[config.mk]
export PLATFORM = ihp-sg13g2
export DESIGN_NAME = pll_clock_monitor
export DESIGN_NICKNAME = d
export VERILOG_FILES = /design/src/rtl/pll_mon_pkg.sv /design/src/rtl/pll_mon_edge_sync.sv /design/src/rtl/pll_clock_monitor.sv
export SDC_FILE = /design/constraint.sdc
export NUM_CORES = 1
export LEC_CHECK = 0
export BUFFER_PORTS_ARGS = -buffer_cell sg13g2_buf_2
export CAP_MARGIN = 20
export CORE_MARGIN = 17
export CORE_UTILIZATION = 49
export DETAILED_ROUTE_END_ITERATION = 8
export GPL_ROUTABILITY_DRIVEN = 0
export PLACE_DENSITY = 0.77
export SKIP_CTS_REPAIR_TIMING = 1
export SLEW_MARGIN = 20
export SYNTH_ARGS = -nofsm -noshare
export SYNTH_HDL_FRONTEND = slang
export SYNTH_SLANG_ARGS = --single-unit
[constraint.sdc]
create_clock -name REFERENCECLK -period 1 [get_ports REFERENCECLK]
set_input_delay 0.2 -clock REFERENCECLK [delete_from_list [all_inputs] [get_ports REFERENCECLK]]
set_output_delay 0.2 -clock REFERENCECLK [all_outputs]
set_load 0.1 [all_outputs]
[src/rtl/pll_mon_pkg.sv]
// Shared types and defaults for the PLL clock monitor.
// Defaults assume a 16 MHz reference oscillator watching a 1 MHz PLL output.
package pll_mon_pkg;

  typedef enum logic [1:0] {
    IDLE    = 2'd0,
    ARM     = 2'd1,
    ACQUIRE = 2'd2,
    LOCKED  = 2'd3
  } pll_mon_state_t;

  localparam int unsigned REF_HZ = 16_000_000;
  localparam int unsigned MON_HZ = 1_000_000;

  localparam int DEF_PERIOD_W   = 8;
  localparam int DEF_EXPECTED   = int'(REF_HZ / MON_HZ);
  localparam int DEF_TOL        = 1;
  localparam int DEF_LOCK_COUNT = 8;
  localparam int DEF_TIMEOUT    = 64;

  // True when meas lies within expected +/- tol (inclusive). The lower bound
  // is tested as meas + tol >= expected so a tolerance larger than the
  // nominal period never wraps below zero.
  function automatic logic in_tol(input logic [31:0] meas,
                                  input logic [31:0] expected,
                                  input logic [31:0] tol);
    return ((meas + tol) >= expected) && (meas <= (expected + tol));
  endfunction

endpackage

[src/rtl/pll_mon_edge_sync.sv]
// Brings an asynchronous clock-like signal into the local clock domain and
// produces a one-cycle pulse for each rising transition.
module pll_mon_edge_sync (
  input  logic clk,
  input  logic rst_n,
  input  logic sig,
  output logic rise
);

  logic sync_p0;
  logic sync_p1;
  logic hist_p2;

  // Two metastability flops, then one history flop for the edge compare
  always_ff @(posedge clk or negedge rst_n) begin
    if (!rst_n) begin
      sync_p0 <= 1'b0;
      sync_p1 <= 1'b0;
      hist_p2 <= 1'b0;
    end else begin
      sync_p0 <= sig;
      sync_p1 <= sync_p0;
      hist_p2 <= sync_p1;
    end
  end

  assign rise = sync_p1 & ~hist_p2;

endmodule

[src/rtl/pll_clock_monitor.sv]
// PLL lock monitor: measures the PLL output period in reference cycles,
// declares lock after LOCK_COUNT consecutive in-tolerance periods, and
// reports faults and stalls. Define PLL_MON_HIST_EN to add running
// period_min / period_max outputs.
module pll_clock_monitor
  import pll_mon_pkg::*;
#(
  parameter int PERIOD_W   = DEF_PERIOD_W,
  parameter int EXPECTED   = DEF_EXPECTED,
  parameter int TOL        = DEF_TOL,
  parameter int LOCK_COUNT = DEF_LOCK_COUNT,
  parameter int TIMEOUT    = DEF_TIMEOUT
) (
  input  logic                REFERENCECLK,
  input  logic                RESET,
  input  logic                enable,
  input  logic                mon_clk,
  input  logic                clear,
  output logic                locked,
  output logic [PERIOD_W-1:0] period,
  output logic                period_valid,
  output logic                fault,
  output logic                fault_sticky,
  output logic                stall
`ifdef PLL_MON_HIST_EN
  ,
  output logic [PERIOD_W-1:0] period_min,
  output logic [PERIOD_W-1:0] period_max
`endif
);

  localparam int GCW = (LOCK_COUNT < 2) ? 1 : $clog2(LOCK_COUNT + 1);

  localparam logic [PERIOD_W-1:0] CNT_MAX   = '1;
  localparam logic [PERIOD_W-1:0] TIMEOUT_V = PERIOD_W'(TIMEOUT);
  localparam logic [GCW-1:0]      LOCK_LAST = GCW'(LOCK_COUNT - 1);

  pll_mon_state_t      state;
  logic [PERIOD_W-1:0] cnt;
  logic [GCW-1:0]      good_cnt;
  logic                mon_edge;
  logic [PERIOD_W:0]   meas_ext;
  logic                good;
  logic                timeout;

  pll_mon_edge_sync u_edge_sync (
    .clk   (REFERENCECLK),
    .rst_n (RESET),
    .sig   (mon_clk),
    .rise  (mon_edge)
  );

  // One spare bit keeps the tolerance compare free of wrap-around
  assign meas_ext = {1'b0, cnt};
  assign good     = in_tol(32'(meas_ext), 32'(EXPECTED), 32'(TOL));
  // An edge landing on the timeout cycle is a measurement, not a stall
  assign timeout  = (cnt == TIMEOUT_V) && !mon_edge;

  // Period counter: held at zero while idle, restarts at 1 on each edge
  always_ff @(posedge REFERENCECLK or negedge RESET) begin
    if (!RESET) begin
      cnt <= '0;
    end else if (state == IDLE) begin
      cnt <= '0;
    end else if (mon_edge) begin
      cnt <= PERIOD_W'(1);
    end else if (cnt != CNT_MAX) begin
      cnt <= cnt + PERIOD_W'(1);
    end
  end

  // Lock state machine with registered status, measurement and pulse outputs
  always_ff @(posedge REFERENCECLK or negedge RESET) begin
    if (!RESET) begin
      state        <= IDLE;
      good_cnt     <= '0;
      locked       <= 1'b0;
      period       <= '0;
      period_valid <= 1'b0;
      fault        <= 1'b0;
      fault_sticky <= 1'b0;
      stall        <= 1'b0;
    end else begin
      period_valid <= 1'b0;
      fault        <= 1'b0;
      stall        <= 1'b0;
      // A fault raised below in the same cycle overrides this clear
      fault_sticky <= fault_sticky & ~clear;

      if (!enable) begin
        state    <= IDLE;
        good_cnt <= '0;
        locked   <= 1'b0;
      end else begin
        case (state)
          IDLE: begin
            state    <= ARM;
            good_cnt <= '0;
          end

          ARM: begin
            // First edge only establishes a reference point
            if (mon_edge) begin
              state    <= ACQUIRE;
              good_cnt <= '0;
            end
          end

          ACQUIRE: begin
            if (mon_edge) begin
              period       <= cnt;
              period_valid <= 1'b1;
              if (good) begin
                good_cnt <= good_cnt + GCW'(1);
                if (good_cnt == LOCK_LAST) begin
                  state  <= LOCKED;
                  locked <= 1'b1;
                end
              end else begin
                good_cnt <= '0;
              end
            end else if (timeout) begin
              state    <= ARM;
              good_cnt <= '0;
              stall    <= 1'b1;
            end
          end

          LOCKED: begin
            if (mon_edge) begin
              period       <= cnt;
              period_valid <= 1'b1;
              if (!good) begin
                state        <= ACQUIRE;
                good_cnt     <= '0;
                locked       <= 1'b0;
                fault        <= 1'b1;
                fault_sticky <= 1'b1;
              end
            end else if (timeout) begin
              state        <= ARM;
              good_cnt     <= '0;
              locked       <= 1'b0;
              stall        <= 1'b1;
              fault        <= 1'b1;
              fault_sticky <= 1'b1;
            end
          end

          default: begin
            state    <= IDLE;
            good_cnt <= '0;
            locked   <= 1'b0;
          end
        endcase
      end
    end
  end

`ifdef PLL_MON_HIST_EN
  // Running extremes of reported periods; clear restarts the window and a
  // sample arriving with clear becomes the first sample of the new window
  always_ff @(posedge REFERENCECLK or negedge RESET) begin
    if (!RESET) begin
      period_min <= '1;
      period_max <= '0;
    end else if (clear) begin
      if (period_valid) begin
        period_min <= period;
        period_max <= period;
      end else begin
        period_min <= '1;
        period_max <= '0;
      end
    end else if (period_valid) begin
      if (period < period_min) period_min <= period;
      if (period > period_max) period_max <= period;
    end
  end
`endif

endmodule

# Word level (Yosys, flattened, before mapping)
# Cells that the tools add are included.
# totals
regBits,30
inputBits,5
# classes
addsub,3
n_lt_le_gt_ge,2
n_eq_ne,15
mux,44
n_bitwise,4
reduce_logical,10
# ops
cell,count
$mux 4,7
$mux 8,3
$mux 1,23
$mux 2,8
$ne 4x4->1 const B,4
$pmux 4 s4,1
$ne 3x3->1 const B,4
$add 8x1->9 const B,1
$ge 9x5->1 const B,1
$add 8x1->8 const B,1
$eq 8x7->1 const B,1
$le 8x5->1 const B,1
$ne 8x8->1 const B,1
$pmux 2 s4,1
$reduce_and 6->1,1
$add 4x1->4 const B,1
$eq 2x2->1 const B,2
$eq 4x3->1 const B,1
$reduce_and 4->1,1
$ne 3x1->1 const B,1
$reduce_and 3->1,1
$reduce_bool 3->1,1
$and 1x1->1,2
$eq 2x1->1 const B,1
7 further kinds,9

# Depth between registers and ports, before layout
# Gate-level depths: netlist of run 1.
# depth
word_depth,8
depth_mapped,6

# Cells and area by module
# From an unflattened synthesis of run 1, not the netlist that was laid out.
# unflattened
hier_cells,153
area_unflattened_um2,2705.2
# by_module_without_submodules
mod,instances,cells_per_inst,area_per_inst_um2,seq_area_each_um2
pll_clock_monitor,1,149,2545.5,1322.7
pll_mon_edge_sync,1,4,159.7,147.0

# Worst setup path before layout of run 1
# OpenSTA, ideal clock, no wires.
# synth_timing
path_type,flip-flop to flip-flop
from,register cnt[2]
to,register state[0]
arrival_ps,958
setup_slack_ps,-76
stages_incl_launch_ff,7
cell_sequence,dfrbpq_1 -> buf_8 -> nand4_1 -> mux2_1 -> or4_1 -> nand3_1 -> and3_1
# synth_via
elab_chain_cells,6
# synth_lines
item,line,source
from (decl),pll_clock_monitor.sv:39,logic [PERIOD_W-1:0] cnt;
from (signal assigned),pll_clock_monitor.sv:68,cnt <= cnt + PERIOD_W'(1);
branches (longest 6 deep; another with $add 8x1->9),--,
to (signal assigned),pll_clock_monitor.sv:75,state <= IDLE;
to (signal assigned),pll_clock_monitor.sv:91,state <= IDLE;
to (signal assigned),pll_clock_monitor.sv:97,state <= ARM;
to (decl),pll_clock_monitor.sv:38,pll_mon_state_t state;
# Parallel ways; which one is timed is not known.
# A chain may end at the register's enable or synchronous reset.

# Worst setup path in the final report of run 1
# layout_timing
from,register cnt[3]
to,register locked
# layout_via
elab_chain_cells,5
# layout_lines
item,line,source
$add 8x1->9,pll_mon_pkg.sv:27,return ((meas + tol) >= expected) && (meas <= (expected + tol));
$ge 9x5->1,pll_mon_pkg.sv:27,
$logic_and 1x1->1,pll_mon_pkg.sv:27,
$ne 4x4->1 (no source line) or $ne 3x3->1 (tied branches),--,
$reduce_and 6->1 (no source line) *,--,
to (signal assigned),pll_clock_monitor.sv:77,locked <= 1'b0;
to (signal assigned),pll_clock_monitor.sv:93,locked <= 1'b0;
to (signal assigned),pll_clock_monitor.sv:117,locked <= 1'b1;
to (decl),pll_clock_monitor.sv:19,"output logic locked,"
# Every way passes the cells marked *; elsewhere a longest branch is shown, timed or not.

==> impl_metrics.env, run 1 <==
export IMPL_hold_path_class="in -> reg"
export IMPL_wl_um=4730
export IMPL_synth_nets=141
export IMPL_switchingPower_uw=418
export IMPL_fmax_ghz=0.892
export IMPL_leakagePower_uw=0.121
export IMPL_ys_warn_count=1
export IMPL_crit_path_start_kind="flop"
export IMPL_drtIter0Drc=109
export IMPL_end_kind="flop"
export IMPL_comb_power_share=0.079
export IMPL_avgSynthCellArea_sq_um=19.0
export IMPL_power_density_nw_per_um2=761
export IMPL_ir_drop_v=0.0115
export IMPL_wl_metal4_um=233
export IMPL_critPathRequiredTime_ps=1090
export IMPL_die_h_um=107
export IMPL_cts_made_buffers=9
export IMPL_hold_slack_ps=73.0
export IMPL_p_int_uw=2070
export IMPL_final_cell_mix="buf_1, dfrbpq_1, buf_2, buf_4"
export IMPL_p_clk_frac=0.244
export IMPL_place_inst=188
export IMPL_maxCapViolCount=0
export IMPL_layout_setup_ws_ps=-121
export IMPL_clock_skew_ps=4.93
export IMPL_viasPerCell=6.14
export IMPL_synthDistinctLibCells=28
export IMPL_r2r_start="cnt[3]$_DFFE_PN0P_"
export IMPL_clockBufferDepth=2
export IMPL_grt_pass1_vias=1218
export IMPL_cts_max_level=3
export IMPL_rsz0062_at_grt="true"
export IMPL_clock_sinks=30
export IMPL_synth_area_sq_um=2590
export IMPL_path_clk_slew_ps=40
export IMPL_critPathArrivalTime_ps=1210
export IMPL_cts_tree="done"
export IMPL_timing_critical_path_from="cnt[3]$_DFFE_PN0P_"
export IMPL_fin_area_sq_um=3270
export IMPL_ant_nets=0
export IMPL_wl_per_cell_um=23.1
export IMPL_io_buffers=17
export IMPL_status="finished, violations left"
export IMPL_final_cells=205
export IMPL_drt_pass1_iterations=4
export IMPL_fillCellCount=234
export IMPL_die_area_sq_um=11400
export IMPL_drc=0
export IMPL_netlist_instances=136
export IMPL_p_seq_frac=0.677
export IMPL_slew_viol_final=0
export IMPL_grt_overflow=0
export IMPL_finalHoldViolations=0
export IMPL_swShare=0.168
export IMPL_cp_max_fo=6
export IMPL_dieWidth_um=107
export IMPL_dp_hpwl_um=3590
export IMPL_start_util=0.528
export IMPL_fin_crit_sh=1.12
export IMPL_crit_type="reg -> reg"
export IMPL_nWellTaps=0
export IMPL_nets=210
export IMPL_tightest_slew_ps=239
export IMPL_vias=1258
export IMPL_grt_max_degree=9
export IMPL_cts_root_buffer="buf_4"
export IMPL_relSlewSlack=0.905
export IMPL_violations="negative setup slack"
export IMPL_track_usage=0.0604
export IMPL_drt_metal2_wl_um=2550
export IMPL_dr_wl_metal3_um=1950
export IMPL_yosysSeqAreaShare=0.568
export IMPL_synth_seq_cells=30
export IMPL_post_place_ws_ps=-102
export IMPL_fanout_violations=0
export IMPL_mostFrequentLayoutCell="buf_1"
export IMPL_core_area_sq_um=4900
export IMPL_post_route_min_period_ps=1120
export IMPL_antenna_found_initial=0
export IMPL_area_delta_synth_final_pct=26.4
export IMPL_clk_latency_ps=220
export IMPL_antenna_cells=0
export IMPL_power_uw=2490
export IMPL_postPlaceCellArea_sq_um=3000
export IMPL_grt_pass1_wl_um=7310
export IMPL_drive_above_1_share=0.278
export IMPL_io_pins=18
export IMPL_hold_path_startpoint="mon_clk"
export IMPL_rows=18
export IMPL_setup_violations=11
-- stage by stage --
step	setup TNS [ps]	util
2_1_floorplan	-51.4	-
3_3_place_gp	-149	0.611
3_5_place_dp	-591	0.611
4_1_cts	-689	0.640
5_1_grt	-1460	0.668
6_report	-769	0.668
-- layout make-up --
class | instances | area, sq um | share of cell area
flip-flops and latches | 30 | 1480 | 0.451
multi-input cells | 101 | 1150 | 0.353
repair buffers | 61 | 488 | 0.149
clock buffers | 9 | 131 | 0.0399
inverters | 2 | 12.7 | 0.00388
clock inverters | 2 | 10.9 | 0.00333
-- state kept, by name (all words and copies together), names as in the netlist --
name and count:
good_cnt 4, fault_sticky 1, u_edge_sync.hist_p2 1, locked 1
fault 1, period_valid 1, state 2, period 8
u_edge_sync.sync_p1 1, cnt 8, stall 1, u_edge_sync.sync_p0 1
-- worst max-delay path: stages (launching register included) --
cell and delay [ps]:
dfrbpq_2 210, or3_2 200, nor4_2 190, buf_1 120
a21o_1 110, a21o_1 110, nand3_1 60
-- power groups by stage --
stage	Sequential, uW	Clock, uW	Combinational, uW
finish	1680	607	197
global route	1690	663	212
CTS	1680	626	190
detailed placement	1700	0	189
global placement	1700	0	184
floorplan	1750	0	65.5
-- cells by family after synthesis --
family,count (synthesis),synth area share
and+or+nand+nor,69,0.251
DFF,30,0.568
AOI/OAI and AO/OA,21,0.0841
muxes,10,0.0708
buffers and inverters,5,0.0203
xor gates and xnor gates,1,0.00561
-- worst paths after layout --
| path | end | slack [ps] | cells past startpoint |
|---|---|---|---|
| max | locked$_DFFE_PN0P_ | -120 | 6 |
| min | u_edge_sync.sync_p0$_DFF_PN0_ | 70 | 1 |
| max reg2reg | locked$_DFFE_PN0P_ | -120 | 6 |
| min reg2reg | u_edge_sync.sync_p1$_DFF_PN0_ | 200 | 0 |
| max in group asynchronous | period_valid$_DFF_PN0_ | 510 | 2 |
| min in group asynchronous | state[0]$_DFFE_PN0P_ | 220 | 1 |
-- layer usage --
layer	up-vias	track usage	part of all wire
Metal5	-	0	0
Metal2	557	0.158	0.54
Metal1	656	-	-
Metal4	0	0.00428	0.049
Metal3	45	0.0884	0.41
-- cell usage after synthesis, drive strengths merged --
cell type,n,area share
or2,3,0.011
nand3,7,0.025
o21ai,3,0.011
a22oi,1,0.0042
xnor2,1,0.0056
and2,6,0.021
nor2,9,0.025
nand2b,8,0.028
mux2,10,0.071
and4,3,0.017
nor3,8,0.028
a21o,7,0.034
or4,2,0.012
and3,2,0.0098
buf,3,0.016
nand2,10,0.028
dfrbpq,30,0.57
nand4,3,0.013
or3,2,0.011
inv,2,0.0042
nor2b,4,0.015
nor4,2,0.0084
a21oi,10,0.035
Power figures use the tool's default switching activity.
==> inputs of run 2 (changes only) <==
==> constraint.sdc (replaced) <==
create_clock -name REFERENCECLK -period 0.9 [get_ports REFERENCECLK]
set_input_delay 0.18 -clock REFERENCECLK [delete_from_list [all_inputs] [get_ports REFERENCECLK]]
set_output_delay 0.18 -clock REFERENCECLK [all_outputs]
set_load 0.1 [all_outputs]
==> run 2 against run 1 <==
The flow still finishes with violations (negative setup slack). Combinational power rose by 26%. Cell area is 5.4% higher. Critical path depth is the same. Sequential cell count unchanged. Global-route usage increased by 0.30 points. Critical endpoint is now good_cnt[3]$_DFFE_PN0P_. Largest power group unchanged.
==> impl_metrics.env, run 2 (synthesized netlist as in run 1, its figures left out) <==
export IMPL_reg2reg_slack_ps=-170
export IMPL_cts_made_buffers=9
export IMPL_ir_drop_v=0.00908
export IMPL_start_util=0.528
export IMPL_antenna_cells=0
export IMPL_critPathRequiredTime_ps=1000
export IMPL_r2r_end="good_cnt[3]$_DFFE_PN0P_"
export IMPL_slew_viol_final=0
export IMPL_grt_max_degree=9
export IMPL_io_pins=18
export IMPL_worstRegToRegCells=6
export IMPL_drive_above_1_share=0.312
export IMPL_cp_max_fo=3
export IMPL_power_density_nw_per_um2=812
export IMPL_fillCellCount=214
export IMPL_nets=223
export IMPL_path_clk_slew_ps=40
export IMPL_ant_nets=0
export IMPL_cts_root_buffer="buf_4"
export IMPL_setup_violations=23
export IMPL_drc=0
export IMPL_clockBufferDepth=2
export IMPL_grt_pass1_wl_um=7720
export IMPL_end_kind="flop"
export IMPL_antenna_found_initial=0
export IMPL_top_regs="cnt: 8 flops, period: 8 flops, good_cnt: 4 flops"
export IMPL_crit_type="reg -> reg"
export IMPL_timing_critical_path_from="cnt[0]$_DFFE_PN0P_"
export IMPL_fin_crit_sh=1.19
export IMPL_hold_path_startpoint="mon_clk"
export IMPL_crit_cells=6
export IMPL_post_route_min_period_ps=1070
export IMPL_relSlewSlack=0.900
export IMPL_layout_setup_ws_ps=-171
export IMPL_drtIter0Drc=68
export IMPL_critPathArrivalTime_ps=1170
export IMPL_final_cell_mix="buf_1, dfrbpq_1, buf_2, mux2_1, buf_4"
export IMPL_violations="negative setup slack"
export IMPL_r2r_start="cnt[0]$_DFFE_PN0P_"
export IMPL_grt_pass1_vias=1250
export IMPL_core_area_sq_um=4900
export IMPL_path_common_cell="a21o_1"
export IMPL_rows=18
export IMPL_drt_pass1_iterations=4
export IMPL_whs_path_depth=1
export IMPL_clock_sinks=30
export IMPL_endpoint="good_cnt[3]$_DFFE_PN0P_"
export IMPL_finalHoldViolations=0
export IMPL_maxCapViolCount=0
export IMPL_track_usage=0.0634
export IMPL_fmax_ghz=0.933
export IMPL_hold_path_class="in -> reg"
export IMPL_path_buf_inv=1
export IMPL_die_h_um=107
export IMPL_area_delta_synth_final_pct=33.3
export IMPL_crit_path_start_kind="flop"
export IMPL_cts_max_level=3
export IMPL_path_cells="buf_8 > or2_1 > nor4_2 > a21o_1 > nand2_2 > a21o_1"
export IMPL_wl_um=5110
export IMPL_fin_util=0.704
export IMPL_status="finished, violations left"
export IMPL_cpMaxStageDelayCell="dfrbpq_2"
export IMPL_vias=1308
export IMPL_viasPerCell=6.00
export IMPL_fanout_violations=0
export IMPL_post_place_ws_ps=-176
export IMPL_cp_top_family="simple AND/OR/NAND/NOR gates"
export IMPL_tightest_slew_ps=250
export IMPL_wl_per_cell_um=23.5
export IMPL_clk_latency_ps=220
export IMPL_leakagePower_uw=0.115
export IMPL_dp_hpwl_um=3630
export IMPL_dieWidth_um=107
export IMPL_io_buffers=17
export IMPL_slowest_delay_ps=200
export IMPL_die_area_sq_um=11400
export IMPL_cts_tree="done"
export IMPL_clock_skew_ps=7.36
export IMPL_mostFrequentLayoutCell="buf_1"
export IMPL_nWellTaps=0
export IMPL_grt_overflow=0
export IMPL_rsz0062_at_grt="true"
[run 2: cell types whose count changed in the layout (fill, tap and decap cells not counted), sizes merged]
cell	change
buf	+13
[run 2: power breakdown]
group | internal [uW] | total, uW | switching (uW)
Clock | 371 | 677 | 306
Sequential | 1850 | 1870 | 21.7
Combinational | 97.0 | 249 | 152
[run 2: worst min-delay path by stage]
| stage | end | slack [ps] |
|---|---|---|
| after floorplan | u_edge_sync.sync_p1$_DFF_PN0_ | 180 |
| after global placement | u_edge_sync.sync_p1$_DFF_PN0_ | 190 |
| after detailed placement | u_edge_sync.sync_p1$_DFF_PN0_ | 190 |
| after CTS | u_edge_sync.sync_p0$_DFF_PN0_ | 40 |
| after global routing | u_edge_sync.sync_p0$_DFF_PN0_ | 30 |
| final | u_edge_sync.sync_p0$_DFF_PN0_ | 50 |
[run 2: final cells by class]
| type | instances | area [sq um] | area share |
|---|---|---|---|
| clock buffer | 9 | 131 | 0.0379 |
| clock inverter | 2 | 10.9 | 0.00316 |
| sequential | 30 | 1480 | 0.428 |
| timing repair buffer | 74 | 650 | 0.188 |
| inverter | 2 | 12.7 | 0.00368 |
| multi-input combinational | 101 | 1170 | 0.339 |
[run 2: through the flow]
stage / total power, uW / setup TNS [ps] / cells / instance area, sq um / hold WS [ps]
after CTS: 2780 / -2450 / 203 / 3190 / 41.4
after floorplan: 2020 / -1030 / 136 / 2620 / 184
after global placement: 2090 / -1200 / 192 / 3040 / 188
after global routing: 2890 / -3190 / 218 / 3450 / 27.7
after detailed placement: 2100 / -2160 / 192 / 3040 / 190
final: 2800 / -2010 / 218 / 3450 / 52.1
[run 2: layer usage]
| metal | vias to the layer above | routed length [um] | track usage |
|---|---|---|---|
| Metal1 | 677 | - | - |
| Metal3 | 40 | 2010 | 0.0936 |
| Metal2 | 591 | 2870 | 0.169 |
| Metal4 | 0 | 231 | 0 |
| Metal5 | - | 0 | 0 |
==> inputs of run 3 (changes only) <==
--- a/config.mk
+++ b/config.mk
@@ -7,11 +7,14 @@
 export LEC_CHECK = 0
 export BUFFER_PORTS_ARGS = -buffer_cell sg13g2_buf_2
 export CAP_MARGIN = 20
+export CELL_PAD_IN_SITES_DETAIL_PLACEMENT = 1
+export CELL_PAD_IN_SITES_GLOBAL_PLACEMENT = 1
 export CORE_MARGIN = 17
-export CORE_UTILIZATION = 49
+export CORE_UTILIZATION = 42
 export DETAILED_ROUTE_END_ITERATION = 8
 export GPL_ROUTABILITY_DRIVEN = 0
-export PLACE_DENSITY = 0.77
+export PLACE_DENSITY = 0.79
+export SETUP_SLACK_MARGIN = 0.05
 export SKIP_CTS_REPAIR_TIMING = 1
 export SLEW_MARGIN = 20
 export SYNTH_ARGS = -nofsm -noshare
==> run 3 against run 2 <==
The run still ends with negative setup slack unresolved. Cell area up 2.4%. Sequential share of layout area shrank 0.84 points. Sequential cell count unchanged. Sequential power barely moved. First-iteration DRC count down 12%. Wire length increased by 18%. Global-route usage grew 0.081 points. Clock power grew 2%. Power rose by 0.70%. Count of clock-buffer cells in the layout did not move. Critical path type unchanged. Largest power group unchanged.
==> impl_metrics.env, run 3 (synthesized netlist as in run 1, its figures left out) <==
export IMPL_antenna_found_initial=0
export IMPL_drc=0
export IMPL_die_h_um=112
export IMPL_relSlewSlack=0.913
export IMPL_fin_crit_sh=1.22
export IMPL_r2r_end="locked$_DFFE_PN0P_"
export IMPL_io_pins=18
export IMPL_dp_hpwl_um=4050
export IMPL_drtIter0Drc=60
export IMPL_start_util=0.440
export IMPL_slew_viol_final=0
export IMPL_tightest_slew_ps=219
export IMPL_vias=1357
export IMPL_grt_max_degree=9
export IMPL_crit_type="reg -> reg"
export IMPL_clock_skew_ps=5.31
export IMPL_path_clk_slew_ps=40
export IMPL_nWellTaps=0
export IMPL_finalHoldViolations=0
export IMPL_layout_setup_ws_ps=-201
export IMPL_violations="negative setup slack"
export IMPL_io_buffers=17
export IMPL_path_common_cell="a21o_1"
export IMPL_fanout_violations=0
export IMPL_p_int_uw=2320
export IMPL_ant_nets=0
export IMPL_cts_root_buffer="buf_4"
export IMPL_wl_per_cell_um=27.1
export IMPL_fmax_ghz=0.908
export IMPL_die_area_sq_um=12700
export IMPL_final_cell_mix="buf_1, dfrbpq_1, buf_2, buf_4"
export IMPL_tns_ps=-2610
export IMPL_switchingPower_uw=500
export IMPL_setup_violations=25
export IMPL_clock_sinks=30
export IMPL_holdPathEnd="u_edge_sync.sync_p0$_DFF_PN0_"
export IMPL_power_density_nw_per_um2=798
export IMPL_status="finished, violations left"
export IMPL_swShare=0.177
export IMPL_post_route_min_period_ps=1100
export IMPL_place_inst=201
export IMPL_cts_max_level=3
export IMPL_grt_pass1_wl_um=8730
export IMPL_p_clk_frac=0.246
export IMPL_critPathArrivalTime_ps=1200
export IMPL_critPathRequiredTime_ps=1000
export IMPL_drive_above_1_share=0.336
export IMPL_mostFrequentLayoutCell="buf_1"
export IMPL_cts_tree="done"
export IMPL_cts_made_buffers=9
export IMPL_worstRegToRegCells=7
export IMPL_comb_power_share=0.089
export IMPL_slowest_delay_ps=200
export IMPL_core_area_sq_um=5880
export IMPL_viasPerCell=6.09
export IMPL_maxCapViolCount=0
export IMPL_reg2reg_slack_ps=-200
export IMPL_cpMaxStageDelayCell="dfrbpq_2"
export IMPL_crit_path_start_kind="flop"
export IMPL_antenna_cells=0
export IMPL_hold_path_startpoint="mon_clk"
export IMPL_grt_overflow=0
export IMPL_dieWidth_um=112
export IMPL_drt_pass1_iterations=4
export IMPL_whs_path_depth=1
export IMPL_wl_um=6050
export IMPL_p_seq_frac=0.666
export IMPL_rows=20
export IMPL_hold_path_class="in -> reg"
export IMPL_ir_drop_v=0.00495
export IMPL_final_cells=223
export IMPL_leakagePower_uw=0.144
export IMPL_area_delta_synth_final_pct=36.5
export IMPL_r2r_start="cnt[0]$_DFFE_PN0P_"
export IMPL_grt_pass1_vias=1397
export IMPL_track_usage=0.0642
export IMPL_top_regs="cnt: 8 flops, period: 8 flops, good_cnt: 4 flops"
export IMPL_path_cells="buf_2 > or2_1 > nor4_2 > buf_1 > a21o_1 > a21o_1 > nand3_1"
export IMPL_end_kind="flop"
export IMPL_clk_latency_ps=220
export IMPL_rsz0062_at_grt="true"
export IMPL_nets=228
export IMPL_clockBufferDepth=2
export IMPL_cp_max_fo=4
run 3: cell count changes in the layout (fill, tap and decap cells not counted), moves of 2 or more:
cell	previous run	this run
buf_1	44	48
dfrbpq_2	4	7
buf_4	9	15
dfrbpq_1	26	23
nor3_2	6	8
nor3_1	2	0
buf_2	26	22
run 3: layout make-up:
type                            instances  area [sq um]
Clock buffer                            9           131
Clock inverter                          2          10.9
Fill cell                             386          2350
Inverter                                2          10.9
Multi-Input combinational cell        101          1190
Sequential cell                        30          1480
Timing Repair Buffer                   79           706
run 3: worst max path at each step:
stage / start / end / slack (ps) / cells past startpoint
global placement: cnt[3]$_DFFE_PN0P_ / good_cnt[3]$_DFFE_PN0P_ / -150 / 5
CTS: cnt[2]$_DFFE_PN0P_ / cnt[2]$_DFFE_PN0P_ / -230 / 5
finish: cnt[0]$_DFFE_PN0P_ / locked$_DFFE_PN0P_ / -200 / 7
floorplan: cnt[2]$_DFFE_PN0P_ / state[0]$_DFFE_PN0P_ / -150 / 6
detailed placement: cnt[2]$_DFFE_PN0P_ / locked$_DFFE_PN0P_ / -220 / 6
global route: cnt[2]$_DFFE_PN0P_ / cnt[4]$_DFFE_PN0P_ / -290 / 6
run 3: critical path, delay by kind of cell (launching register included):
kind	cells	cell delay, ps
buf+inv	2	200
simple gates	3	370
flops	1	200
compound gates	2	220
run 3: per-stage QoR:
stage / area [sq um] / setup WS (ps) / hold slack [ps] / power [uW] / util
floorplan: 2620 / -146 / 184 / 2020 / -
global placement: 3110 / -147 / 188 / 2100 / 0.530
detailed placement: 3110 / -220 / 189 / 2110 / 0.530
CTS: 3260 / -235 / 38.3 / 2790 / 0.554
global route: 3530 / -293 / 20.1 / 2920 / 0.601
finish: 3530 / -201 / 47.9 / 2820 / 0.601
run 3: power by group through the flow:
stage / clock, uW / combinational [uW] / sequential, uW
global route: 773 / 267 / 1880
detailed placement: 0 / 219 / 1890
CTS: 701 / 220 / 1870
finish: 692 / 250 / 1880
global placement: 0 / 213 / 1880
floorplan: 0 / 74.2 / 1940
run 3: metal layers:
layer   GRT usage  up-vias  wire (um)
Metal3     0.0936       27       2300
Metal4          0        0        134
Metal5          0        -          0
Metal2      0.173      643       3610
Metal1          -      687          -
